`src/rtl/uart_tx_scheduler.sv`:
```
// Round-robin arbiter that shares one UART transmitter between NUM_REQ byte sources.
// It captures the winning byte and parity mode, launches the frame, and follows tx_busy until the frame ends.
module uart_tx_scheduler #(
    parameter  int DATA_WIDTH   = 8,
    parameter  int NUM_REQ      = 2,
    parameter  int GAP_CYCLES   = 1,
    parameter  int BUSY_TIMEOUT = 4,
    localparam int ID_W         = (NUM_REQ > 1) ? $clog2(NUM_REQ) : 1
) (
    input  logic                          UCLK,
    input  logic                          reset,
    input  logic [NUM_REQ-1:0]            req,
    input  logic [NUM_REQ*DATA_WIDTH-1:0] req_data,
    input  logic [NUM_REQ-1:0]            req_parity_en,
    output logic [NUM_REQ-1:0]            ack,
    output logic                          done,
    output logic                          err_timeout,
    output logic [ID_W-1:0]               active_id,
    output logic                          sched_busy,
    output logic [DATA_WIDTH-1:0]         tx_data,
    output logic                          tx_parity_enable,
    output logic                          tx_data_valid,
    input  logic                          tx_busy,
    output logic [2:0]                    fsm_state
);

    typedef enum logic [2:0] {
        S_IDLE      = 3'd0,
        S_LAUNCH    = 3'd1,
        S_WAIT_BUSY = 3'd2,
        S_WAIT_DONE = 3'd3,
        S_GAP       = 3'd4
    } state_t;

    localparam int TO_W  = $clog2(BUSY_TIMEOUT + 1);
    localparam int GAP_W = (GAP_CYCLES > 0) ? $clog2(GAP_CYCLES + 1) : 1;

    localparam logic [TO_W-1:0]  TO_LAST  = TO_W'(BUSY_TIMEOUT - 1);
    localparam logic [GAP_W-1:0] GAP_LOAD = GAP_W'(GAP_CYCLES);
    localparam logic [GAP_W-1:0] GAP_ONE  = GAP_W'(1);
    localparam logic [ID_W:0]    NREQ_W   = (ID_W + 1)'(NUM_REQ);
    localparam logic [ID_W-1:0]  LAST_ID  = ID_W'(NUM_REQ - 1);

    state_t              state, state_nxt;
    logic [ID_W-1:0]     ptr, ptr_nxt;
    logic [TO_W-1:0]     to_cnt, to_nxt;
    logic [GAP_W-1:0]    gap_cnt, gap_nxt;
    logic [NUM_REQ-1:0]  ack_nxt;
    logic                done_nxt, err_nxt, capture;
    logic                win_found;
    logic [ID_W-1:0]     win_id;
    logic [ID_W:0]       idx;

    // First asserted request at or after the pointer, wrapping past the last source.
    always_comb begin
        win_found = 1'b0;
        win_id    = '0;
        idx       = '0;
        for (int k = 0; k < NUM_REQ; k++) begin
            idx = {1'b0, ptr} + (ID_W + 1)'(k);
            if (idx >= NREQ_W) idx = idx - NREQ_W;
            if (!win_found && req[idx[ID_W-1:0]]) begin
                win_found = 1'b1;
                win_id    = idx[ID_W-1:0];
            end
        end
    end

    always_comb begin
        state_nxt = state;
        ptr_nxt   = ptr;
        to_nxt    = to_cnt;
        gap_nxt   = gap_cnt;
        ack_nxt   = '0;
        done_nxt  = 1'b0;
        err_nxt   = 1'b0;
        capture   = 1'b0;
        case (state)
            S_IDLE: begin
                // A frame already on the line (tx_busy high) blocks any new grant.
                if (win_found && !tx_busy) begin
                    capture         = 1'b1;
                    ack_nxt[win_id] = 1'b1;
                    ptr_nxt         = (win_id == LAST_ID) ? '0 : win_id + 1'b1;
                    state_nxt       = S_LAUNCH;
                end
            end
            S_LAUNCH: begin
                to_nxt    = '0;
                state_nxt = S_WAIT_BUSY;
            end
            S_WAIT_BUSY: begin
                if (tx_busy) begin
                    state_nxt = S_WAIT_DONE;
                end else if (to_cnt == TO_LAST) begin
                    err_nxt   = 1'b1;
                    state_nxt = S_IDLE;
                end else begin
                    to_nxt = to_cnt + 1'b1;
                end
            end
            S_WAIT_DONE: begin
                if (!tx_busy) begin
                    done_nxt = 1'b1;
                    if (GAP_CYCLES == 0) begin
                        state_nxt = S_IDLE;
                    end else begin
                        gap_nxt   = GAP_LOAD;
                        state_nxt = S_GAP;
                    end
                end
            end
            S_GAP: begin
                if (gap_cnt <= GAP_ONE) state_nxt = S_IDLE;
                else                    gap_nxt   = gap_cnt - 1'b1;
            end
            default: state_nxt = S_IDLE;
        endcase
    end

    always_ff @(posedge UCLK or negedge reset) begin
        if (!reset) begin
            state            <= S_IDLE;
            ptr              <= '0;
            to_cnt           <= '0;
            gap_cnt          <= '0;
            ack              <= '0;
            done             <= 1'b0;
            err_timeout      <= 1'b0;
            tx_data          <= '0;
            tx_parity_enable <= 1'b0;
            active_id        <= '0;
        end else begin
            state       <= state_nxt;
            ptr         <= ptr_nxt;
            to_cnt      <= to_nxt;
            gap_cnt     <= gap_nxt;
            ack         <= ack_nxt;
            done        <= done_nxt;
            err_timeout <= err_nxt;
            if (capture) begin
                tx_data          <= req_data[win_id*DATA_WIDTH +: DATA_WIDTH];
                tx_parity_enable <= req_parity_en[win_id];
                active_id        <= win_id;
            end
        end
    end

    // Handshake: tx_data_valid is a request that stays up from LAUNCH until tx_busy is seen high;
    // tx_busy acts as the acceptance, so valid drops combinationally once the Tx reports busy.
    assign tx_data_valid = (state == S_LAUNCH) || ((state == S_WAIT_BUSY) && !tx_busy);
    assign sched_busy    = (state != S_IDLE);
    assign fsm_state     = state;

endmodule

```
`config.mk`:
```
export PLATFORM = asap7
export DESIGN_NAME = uart_tx_scheduler
export DESIGN_NICKNAME = d
export VERILOG_FILES = /design/src/rtl/uart_tx_scheduler.sv
export SDC_FILE = /design/constraint.sdc
export NUM_CORES = 1
export LEC_CHECK = 0
export BUFFER_PORTS_ARGS = -buffer_cell BUFx2_ASAP7_75t_R
export CAP_MARGIN = 20
export CELL_PAD_IN_SITES_DETAIL_PLACEMENT = 0
export CELL_PAD_IN_SITES_GLOBAL_PLACEMENT = 2
export CORE_MARGIN = 1
export CORE_UTILIZATION = 30
export CORNER = WC
export DETAILED_ROUTE_END_ITERATION = 8
export PLACE_DENSITY = 0.76
export REMOVE_ABC_BUFFERS = 1
export SLEW_MARGIN = 10
export SYNTH_ARGS = -nofsm -noshare
export SYNTH_HDL_FRONTEND = slang
export SYNTH_SLANG_ARGS = --single-unit
```
`constraint.sdc`:
```
# times in ps, capacitances in fF
create_clock -name UCLK -period 340 [get_ports UCLK]
set_input_delay 51 -clock UCLK [delete_from_list [all_inputs] [get_ports UCLK]]
set_output_delay 51 -clock UCLK [all_outputs]
set_load 1 [all_outputs]
```
After elaboration in Yosys (flattened, before gate mapping)
Index checks and enable logic that the tools add are counted.
{"block": "op_classes", "add_sub_neg": 5, "magnitude_cmp": 6, "n_eq_ne": 9, "shift": 1, "muxes": 32, "reduce_logical": 13}
{"op": "$mux W1", "n": 21}
{"op": "$mux W3", "n": 6}
{"op": "$shiftx A16 B5 Y8", "n": 1}
{"op": "$pmux W3 S4", "n": 1}
{"op": "$eq A3 B2 Y1 const B", "n": 3}
{"op": "$ne A2 B2 Y1 const B", "n": 4}
{"op": "$lt A1 B2 Y1 const B", "n": 3}
{"op": "$pmux W3 S2", "n": 1}
{"op": "$reduce_and A3 Y1", "n": 2}
{"op": "$logic_and A1 B1 Y1", "n": 4}
{"op": "$mux W2", "n": 2}
{"op": "$add A3 B1 Y3 const B", "n": 1}
{"op": "$eq A3 B1 Y1 const B", "n": 1}
{"op": "$logic_not A3 Y1", "n": 1}
{"op": "$ne A3 B3 Y1 const B", "n": 1}
{"op": "$reduce_bool A3 Y1", "n": 1}
{"op": "$add A1 B1 Y2 const B", "n": 1}
{"op": "$ge A1 B2 Y1 const B", "n": 1}
{"op": "$ge A2 B2 Y1 const B", "n": 1}
{"op": "$logic_not A1 Y1", "n": 2}
{"op": "$reduce_and A2 Y1", "n": 1}
{"op": "$reduce_bool A2 Y1", "n": 1}
{"op": "$sub A1 B1 Y1 const B", "n": 2}
{"op": "$add A1 B1 Y1 const B", "n": 1}
{"op": "3 further kinds", "n": 3}
{"block": "totals", "ff_bits": 21}

Depth between registers and ports, before layout
Gate-level depths: netlist (run 1).
{"block": "depth", "depth_word": 14, "mapped_depth": 6}

Worst setup path before layout (run 1)
OpenSTA, ideal clock, no wires.
{"block": "synth_path", "path_type": "reg2reg", "startpoint": "register state[1], in the netlist fsm_state[1]", "endpoint": "register tx_data[0]", "t_arrival_ps": 303.0, "setup_slack_ps": 2.3, "stages_incl_launch_ff": 6, "n_path_buf": 1, "period_less_slack_ps": 337.7, "cell_sequence": "DFFASRHQNx1 -> NAND3x2 -> OR3x2 -> BUFx6f -> NAND2x1 -> OA31x2"}
{"block": "synth_via", "elab_chain_len": 2}
{"item": "from (decl)", "line": "44", "rtl": "state_t state, state_nxt;"}
{"item": "from (signal assigned)", "line": "134", "rtl": "state <= state_nxt;"}
{"item": "$logic_not A3 Y1", "line": "78", "rtl": "case (state)"}
{"item": "$mux W1", "line": "78"}
{"item": "to (signal assigned)", "line": "142", "rtl": "tx_data <= req_data[win_id*DATA_WIDTH +: DATA_WIDTH];"}
{"item": "to (decl)", "line": "20", "rtl": "output logic [DATA_WIDTH-1:0] tx_data,"}
No other way between the ends.
A chain may end at the register's enable or synchronous reset.

Worst setup path after layout (run 1)
{"block": "layout_path", "startpoint": "register state[0], in the netlist fsm_state[0]", "endpoint": "output port tx_data_valid"}
{"block": "layout_via", "elab_chain_len": 3}
{"item": "$eq A3 B2 Y1", "line": "151", "rtl": "assign tx_data_valid = (state == S_LAUNCH) || ((state == S_WAIT_BUSY) && !tx_busy);"}
{"item": "$logic_and A1 B1 Y1", "line": "151"}
{"item": "$logic_or A1 B1 Y1 (*)", "line": "151"}
{"item": "to (decl)", "line": "22", "rtl": "output logic tx_data_valid,"}
Every way passes the cells marked *; elsewhere a longest branch is shown, timed or not.

==> impl_metrics.csv, run 1 <==
group,metric,value,unit
logic_synthesis,synth_top_area_cell,"DFFASRHQNx1",
worst_setup_path,r2r-end,"tx_data[0]",
clock_tree,htreeDepth,1,
die,die_h,9.60,µm
logic_synthesis,avgSynthCellArea,0.148,µm²
place,portBuffers,41,
final_layout,multi_input_area,8.11,µm²
detailed_routing,vias_per_cell,5.07,
clock_tree,clk_transition_reported_paths,56,ps
logic_synthesis,ys_seq_area_share,46.0,%
sta,fin_crit_sh,116,%
logic_synthesis,synth_seq_cells,21,
place,gp_congestion,0.526,
clock_tree,clk_latency,70,ps
sta,final.setup.worst_slack,-55.5,ps
die,die-area,92.1,µm²
logic_synthesis,yosys.area.top_type_share,46.0,%
sta,fmax,2530,MHz
final_layout,n_fill_cell,304,
hold_path,hold_class,"in -> async",
logic_synthesis,synthTopCellsByArea,"DFFASRHQNx1 46%, OA31x2 11%, AND2x2 11%",
job,cap_violations,0,
sta,slew_headroom,56.5,%
logic_synthesis,synthCells,117,
pwr,p_leak,249,nW
detailed_routing,via_count,1309,
sta,fin_skew,6.85,ps
detailed_routing,drc,0,
worst_setup_path,path_class,"reg -> out",
die,core_area,55.1,µm²
logic_synthesis,ys_types,22,
sta,finalSetupViolCount,11,
global_routing,grt_pass1_wl,534,µm
clock_tree,cts_buffer_depth,2,
global_routing,grt_usage,4.58,%
final_layout,fin_nets,228,
final_layout,ff_latch_area,7.96,µm²
worst_setup_path,endpoint_kind,"output pin",
die,rows,27,
sta,rsz0062_at_grt,"true",
place,hpwl,261,µm
logic_synthesis,ys.flop_type,"DFFASRHQNx1",
sta,fin_crit,395,ps
detailed_routing,wl_per_cell,1.37,µm
sta,worstMarginPinSlew,139,ps
final_layout,postLayoutCoreUtil,46.1,%
detailed_routing,drt_first_pass_iters,3,
final_layout,drive_gt1_share,56.4,%
logic_synthesis,ys.warnings.count,1,
outcome,outcome,"finished with violations",
global_routing,grt_max_degree,22,
die,boundaryPins,42,
clock_tree,cts_tree,"done",
worst_setup_path,ff2ff_setup_slack,-14,ps
pwr,power_density,12100,mW/mm²
detailed_routing,drt-initial-drc-count,30,
sta,fin_hold_ws,13.0,ps
clock_tree,numCtsBuffers,3,
logic_synthesis,synth_area,17.3,µm²
worst_setup_path,worst-path-max-fanout,3,
worst_setup_path,r2r-start,"fsm_state[2]",
outcome,violations,"negative setup slack",
worst_setup_path,critPathLaunchType,"flip-flop",
final_layout,diodes,0,
die,fp.dieW,9.60,µm
worst_setup_path,cp.arrival,344,ps
global_routing,first_global_vias,1294,
worst_setup_path,r2r_cells,6,
pwr,peakVddDrop,2.51,mV
sta,slew_viol_final,0,
global_routing,overflow,0,
detailed_routing,ant_nets,0,
final_layout,area_delta_synth_final,46.8,%
clock_tree,clockRootBuffer,"BUFx2",
clock_tree,cts_num_sinks,21,
die,start_util,31.4,%
sta,hold_viol,0,
detailed_routing,drt-total-wl,354,µm
worst_setup_path,cp.required,289,ps
logic_synthesis,synth_common_cells,"21 x AND2x2, 21 x DFFASRHQNx1, 18 x INVx1, 12 x NAND2x1, 9 x OA31x2",
logic_synthesis,async_flop_share,100,%
==> layer usage <==
metal  up-vias  global-route usage [%]  part of all wire [%]  wire length [µm]
M1         524                       -                     -                 -
M2         678                    9.09                    34               121
M3          77                    8.70                    47               168
M4          30                    2.01                   8.5                30
M5           0                    2.81                   9.3                33
M6           0                       0                     0                 0
M7           -                       0                     0                 0
==> worst max-delay path, cell delays in order (launching register included) <==
cell,delay (ps)
DFFASRHQNx1,98
BUFx3,37
INVx2,12
OR4x1,66
NAND2x1,30
BUFx3,32
==> logic make-up (layout without fill, tap and decap cells) <==
kind of cell,count (synthesis),in the layout,synth area share (%)
compound gates,20,20,18.0
xor+xnor,1,1,0.927
buf+inv,26,93,8.59
flops,21,21,46.0
other cells,1,21,0.253
simple gates,48,48,26.2
==> cell usage in the layout, fill, tap and decap left out, types with 3 or more instances in the layout <==
cell type and n:
OA31x2 9, TIEHIx1 21, NAND2x2 4, INVx1 18, BUFx3 8, BUFx6f 5, AO21x1 4, DFFASRHQNx1 21
NOR2x1 3, NAND2x1 8, AND2x2 21, OR4x1 3, AND4x1 3, AOI21x1 5, BUFx2 58
==> power breakdown <==
part	internal (mW)	switching [mW]	total, mW
registers	0.0841	0.0177	0.102
clock network	0.0168	0.0170	0.0338
logic	0.101	0.0705	0.172
==> repair_timing <==
action | in CTS | in global routing
hold endpoints to repair | 21 | 0
setup buffers | 4 | 13
hold buffers | 1 | 0
endpoints found under the setup margin | 4 | 15
pin swaps | 2 | 3
gates cloned | 0 | 2
gates resized for setup | 6 | 10
==> worst max-delay path by stage <==
stage / from / end / slack (ps)
6_report: fsm_state[0] / tx_data_valid / -55
5_1_grt: fsm_state[1] / tx_data_valid / -67
4_1_cts: fsm_state[0] / tx_data_valid / -73
3_5_place_dp: fsm_state[1] / tx_data_valid / 6
3_3_place_gp: fsm_state[1] / tx_data_valid / 10
2_1_floorplan: fsm_state[2] / ptr / -31
==> per-stage QoR <==
stage | setup WS (ps) | cell area (µm²) | TNS [ps] | std cells | power (mW)
3_5_place_dp | 6.01 | 23.1 | 0 | 236 | 0.246
6_report | -55.5 | 25.4 | -142 | 258 | 0.307
2_1_floorplan | -31.3 | 17.7 | -306 | 132 | 0.196
5_1_grt | -66.7 | 25.4 | -255 | 258 | 0.320
4_1_cts | -73.3 | 24.0 | -132 | 244 | 0.287
3_3_place_gp | 10.0 | 23.1 | 0 | 236 | 0.246
==> state kept, by name, indices dropped and copies added (netlist names) <==
register / flops
tx_data: 8
fsm_state: 3
to_cnt: 3
ack: 2
active_id: 1
done: 1
err_timeout: 1
ptr: 1
tx_parity_enable: 1
==> final cells by class <==
| cell class | instances | area share, % |
|---|---|---|
| multi-input cells | 69 | 31.9 |
| flip-flops and latches | 21 | 31.3 |
| repair buffers | 68 | 21.4 |
| well taps | 54 | 6.20 |
| inverters | 21 | 3.90 |
| tie cells | 21 | 3.61 |
| clock buffers | 4 | 1.66 |
No activity file was read; power rests on OpenSTA's default activity.
==> run 2, diff against run 1 <==
--- a/config.mk
+++ b/config.mk
@@ -15,6 +15,7 @@
 export DETAILED_ROUTE_END_ITERATION = 8
 export PLACE_DENSITY = 0.76
 export REMOVE_ABC_BUFFERS = 1
+export SETUP_SLACK_MARGIN = 30.0
 export SLEW_MARGIN = 10
 export SYNTH_ARGS = -nofsm -noshare
 export SYNTH_HDL_FRONTEND = slang
==> impl_metrics.csv, run 2 (same netlist as run 1, synthesis figures left out) <==
group,metric,value,unit
outcome,outcome,"finished with violations",
outcome,violations,"negative setup slack",
detailed_routing,drt-initial-drc-count,20,
place,dpl-instance-area,23.1,µm²
place,portBuffers,41,
sta,fin_skew,7.02,ps
place,hpwl,261,µm
worst_setup_path,r2r_cells,9,
final_layout,largest_reg_flops,8,
worst_setup_path,endpoint_kind,"output pin",
global_routing,m2_usage,9.51,%
job,cap_violations,0,
clock_tree,numCtsBuffers,3,
sta,setup-tns-final,-263,ps
final_layout,area_delta_synth_final,51.3,%
global_routing,first_global_vias,1367,
detailed_routing,wl_per_cell,1.41,µm
die,rows,27,
worst_setup_path,slowest_stage,"DFFASRHQNx1",
global_routing,grt_max_degree,22,
clock_tree,cts_tree,"done",
final_layout,diodes,0,
place,dp.cells,236,
die,die_h,9.60,µm
sta,fmax,2520,MHz
detailed_routing,via_count,1346,
clock_tree,clk_latency,70,ps
worst_setup_path,critPathLaunchType,"flip-flop",
worst_setup_path,r2r-start,"fsm_state[0]",
global_routing,top_usage_layer,"M3",
clock_tree,clk_transition_reported_paths,56,ps
pwr,power,327,µW
clock_tree,cts_buffer_depth,2,
sta,fin_crit,396,ps
worst_setup_path,r2r-end,"fsm_state[1]",
clock_tree,clockRootBuffer,"BUFx2",
sta,final.setup.worst_slack,-56.4,ps
die,boundaryPins,42,
worst_setup_path,cp.arrival,345,ps
final_layout,fin_nets,230,
final_layout,final_cell_mix,"49 x BUFx2, 21 x AND2x2, 21 x DFFASRHQNx1, 21 x TIEHIx1, 18 x INVx1",
final_layout,largest_register,"tx_data",
clock_tree,htreeDepth,1,
worst_setup_path,ff2ff_setup_slack,-31,ps
detailed_routing,drt-total-wl,367,µm
final_layout,stdcell_count,260,
final_layout,design_area,26.2,µm²
place,gp_congestion,0.526,
global_routing,overflow,0,
global_routing,grt_usage,4.96,%
sta,slew_headroom,57.1,%
global_routing,m4_usage,2.01,%
detailed_routing,drc,0,
global_routing,grt_pass1_wl,575,µm
pwr,power_density,12500,mW/mm²
sta,worstMarginPinSlew,137,ps
worst_setup_path,crit_path_frequent_cell,"BUFx3",
sta,fin_crit_sh,117,%
die,die-area,92.1,µm²
detailed_routing,drt_first_pass_iters,3,
pwr,peakVddDrop,2.76,mV
sta,slew_viol_final,0,
sta,hold_viol,0,
worst_setup_path,cpPeakStageDelay,98,ps
final_layout,mostFrequentLayoutCell,"BUFx2",
sta,rsz0062_at_grt,"true",
pwr,p_leak,271,nW
die,fp.dieW,9.60,µm
detailed_routing,vias_per_cell,5.18,
worst_setup_path,cp.required,289,ps
worst_setup_path,path_class,"reg -> out",
hold_path,hold_class,"in -> async",
final_layout,drive_gt1_share,57.3,%
die,start_util,31.4,%
worst_setup_path,worst-path-max-fanout,3,
global_routing,grtUsagem3,10.0,%
detailed_routing,ant_nets,0,
final_layout,postLayoutCoreUtil,47.5,%
die,core_area,55.1,µm²
clock_tree,cts_num_sinks,21,
sta,finalSetupViolCount,16,
worst_setup_path,crit_chain,"BUFx3, INVx2, OR4x1, NAND2x1, BUFx3",
==> run 2: cell count changes in the layout (fill, tap and decap cells not counted) <==
| cell | before | now |
|---|---|---|
| BUFx2 | 58 | 49 |
| BUFx3 | 8 | 12 |
| BUFx6f | 5 | 12 |
| NOR2x1 | 3 | 2 |
| NOR2x2 | 1 | 2 |
==> run 2: metrics by stage <==
step                      hold WS, ps  worst slack, ps
after floorplan                  22.8            -31.3
after global placement           82.7             10.0
after detailed placement         81.8             6.01
after CTS                        13.3            -73.3
after global routing             14.6            -67.7
final                            12.5            -56.4
==> run 2: report_power, final <==
part / internal, mW / switching, mW / total [mW]
logic: 0.116 / 0.0753 / 0.192
registers: 0.0841 / 0.0177 / 0.102
clock network: 0.0168 / 0.0169 / 0.0337
==> run 2: worst max-delay path by stage <==
| stage | start | endpoint | slack (ps) | cells after the start |
|---|---|---|---|---|
| after floorplan | fsm_state[2] | ptr | -31 | 4 |
| after global placement | fsm_state[1] | tx_data_valid | 10 | 4 |
| after detailed placement | fsm_state[1] | tx_data_valid | 6 | 4 |
| after CTS | fsm_state[0] | tx_data_valid | -73 | 5 |
| after global routing | fsm_state[0] | tx_data_valid | -68 | 5 |
| final | fsm_state[0] | tx_data_valid | -56 | 5 |
==> run 2: what timing repair did <==
item | CTS | global route
cloned | 2 | 0
resized for setup | 23 | 15
endpoints found under the setup margin | 21 | 24
hold endpoints to repair | 21 | 0
setup buffers | 9 | 9
hold buffers | 1 | 0
pin swaps | 7 | 5
==> run 2: layout make-up <==
cell class | instances | area, µm²
Fill cell | 296 | 28.9
Multi-Input combinational cell | 69 | 8.16
Sequential cell | 21 | 7.96
Timing Repair Buffer | 70 | 6.15
Tap cell | 54 | 1.57
Inverter | 21 | 0.991
Tie cell | 21 | 0.919
Clock buffer | 4 | 0.423
==> run 2: layer usage <==
metal / wire, µm / share of wire (%)
M2: 124 / 34
M3: 177 / 48
M4: 32 / 8.7
M5: 33 / 9.0
M6: 0 / 0
M7: 0 / 0
==> run 2: critical path: cells and delay by family, from the launching register on <==
family / cells / cell delay, ps
buffers and inverters: 3 / 82
flip-flops: 1 / 98
AND/OR/NAND/NOR: 2 / 96
==> run 3, diff against run 2 <==
--- a/config.mk
+++ b/config.mk
@@ -13,7 +13,7 @@
 export CORE_UTILIZATION = 30
 export CORNER = WC
 export DETAILED_ROUTE_END_ITERATION = 8
-export PLACE_DENSITY = 0.76
+export PLACE_DENSITY = 0.82
 export REMOVE_ABC_BUFFERS = 1
 export SETUP_SLACK_MARGIN = 30.0
 export SLEW_MARGIN = 10
==> impl_metrics.csv, run 3 (same netlist as run 1, synthesis figures left out) <==
group,metric,value,unit
place,hpwl,278,µm
final_layout,stdcell_count,257,
global_routing,overflow,0,
detailed_routing,m4_length,28,µm
clock_tree,clockRootBuffer,"BUFx2",
die,die_h,9.60,µm
global_routing,first_global_vias,1311,
clock_tree,cts_num_sinks,21,
die,fp.dieW,9.60,µm
pwr,power_density,12100,mW/mm²
clock_tree,cts_buffer_depth,2,
sta,slew_headroom,56.7,%
pwr,p_leak,245,nW
detailed_routing,wirelength_m2,111,µm
final_layout,diodes,0,
sta,fin_hold_ws,12.4,ps
worst_setup_path,cp.arrival,341,ps
hold_path,hold_class,"in -> async",
detailed_routing,dr_wl_m3,180,µm
worst_setup_path,path_class,"reg -> out",
die,boundaryPins,42,
final_layout,multi_input_area,7.87,µm²
die,start_util,31.4,%
sta,fin_crit,392,ps
place,gp_congestion,0.505,
final_layout,largest_reg_flops,8,
final_layout,mostFrequentLayoutCell,"BUFx2",
detailed_routing,vias_per_cell,5.13,
sta,fin_crit_sh,115,%
detailed_routing,drc,0,
detailed_routing,ant_nets,0,
sta,hold_viol,0,
worst_setup_path,cp.required,289,ps
detailed_routing,drt-initial-drc-count,17,
sta,fmax,2550,MHz
die,rows,27,
sta,finalSetupViolCount,14,
sta,worstMarginPinSlew,138,ps
clock_tree,numCtsBuffers,3,
global_routing,grt_max_degree,22,
sta,slew_viol_final,0,
final_layout,ff_latch_area,7.96,µm²
final_layout,area_delta_synth_final,44.7,%
detailed_routing,drt-total-wl,363,µm
outcome,outcome,"finished with violations",
final_layout,drive_gt1_share,54.2,%
final_layout,largest_register,"tx_data",
sta,rsz0062_at_grt,"true",
final_layout,final_cell_mix,"58 x BUFx2, 21 x AND2x2, 21 x DFFASRHQNx1, 21 x TIEHIx1, 18 x INVx1",
outcome,violations,"negative setup slack",
final_layout,n_fill_cell,302,
sta,fin_skew,7.94,ps
detailed_routing,via_count,1318,
worst_setup_path,endpoint_kind,"output pin",
detailed_routing,wl_per_cell,1.41,µm
job,cap_violations,0,
sta,final.setup.worst_slack,-52.4,ps
die,core_area,55.1,µm²
place,portBuffers,41,
pwr,peakVddDrop,2.47,mV
pwr,power,303,µW
clock_tree,clk_transition_reported_paths,57,ps
die,die-area,92.1,µm²
global_routing,grt_usage,5.04,%
clock_tree,htreeDepth,1,
detailed_routing,drt_first_pass_iters,2,
final_layout,fin_nets,227,
worst_setup_path,critPathLaunchType,"flip-flop",
place,dp.cells,238,
clock_tree,cts_tree,"done",
global_routing,grt_pass1_wl,571,µm
worst_setup_path,worst-path-max-fanout,3,
clock_tree,clk_latency,70,ps
==> run 3: cell types whose count changed in the layout (fill, tap and decap cells not counted) <==
cell,change
BUFx2,+9
BUFx6f,-8
BUFx3,-4
NAND2x1,+4
NAND2x2,-4
INVx3,+2
INVx2,-1
INVx4,-1
NOR2x1,+1
NOR2x2,-1
==> run 3: cell type report <==
| cell class | instances | area share, % |
|---|---|---|
| timing repair buffer | 67 | 21.1 |
| inverter | 21 | 3.96 |
| tap | 54 | 6.29 |
| sequential | 21 | 31.8 |
| multi-input combinational | 69 | 31.5 |
| tie | 21 | 3.67 |
| clock buffer | 4 | 1.69 |
==> run 3: timing repair <==
| action | CTS | global route |
|---|---|---|
| endpoints found under the hold margin | 21 | 0 |
| gates cloned | 0 | 2 |
| pin swaps | 1 | 3 |
| setup endpoints to repair | 23 | 20 |
| setup buffers | 7 | 5 |
| resized for setup | 9 | 6 |
| hold buffers | 1 | 0 |
==> run 3: worst max-delay path, cell delays in order, from the launching register on <==
cell and delay, ps:
DFFASRHQNx1 99, BUFx3 39, INVx3 12, OR4x1 64, NAND2x1 28, BUFx3 31
==> run 3: where the power goes <==
part	leakage (nW)	switching [mW]	internal [mW]	total (mW)
Clock	7.07	0.0171	0.0168	0.0339
Combinational	188	0.0701	0.0989	0.169
Sequential	49.7	0.0159	0.0841	0.100
==> run 3: path summary, 6_finish.rpt <==
kind	startpoint	to	slack (ps)	cells past startpoint
max	fsm_state[0]	tx_data_valid	-52	5
max in group asynchronous	reset	tx_data[5]	288	2
min	reset	fsm_state[1]	12	2
max reg2reg	fsm_state[2]	tx_data[0]	-33	7
min reg2reg	to_cnt[2]	to_cnt[2]	90	1
min in group UCLK	tx_busy	fsm_state[0]	22	3
==> run 3: metal layers <==
metal | up-vias | GRT usage, %
M1 | 522 | -
M2 | 673 | 9.25
M3 | 82 | 10.4
M4 | 39 | 1.41
M5 | 2 | 3.76
M6 | 0 | 0
M7 | - | 0
==> run 3: metrics by stage <==
stage	instance area, µm²	utilization, %	TNS (ps)	worst slack (ps)
after floorplan	17.7	-	-306	-31.3
after global placement	23.2	42.1	0	11.2
after detailed placement	23.2	42.1	0	4.01
after CTS	24.4	44.3	-100	-49.4
after global routing	25.0	45.4	-544	-62.3
final	25.0	45.4	-414	-52.4
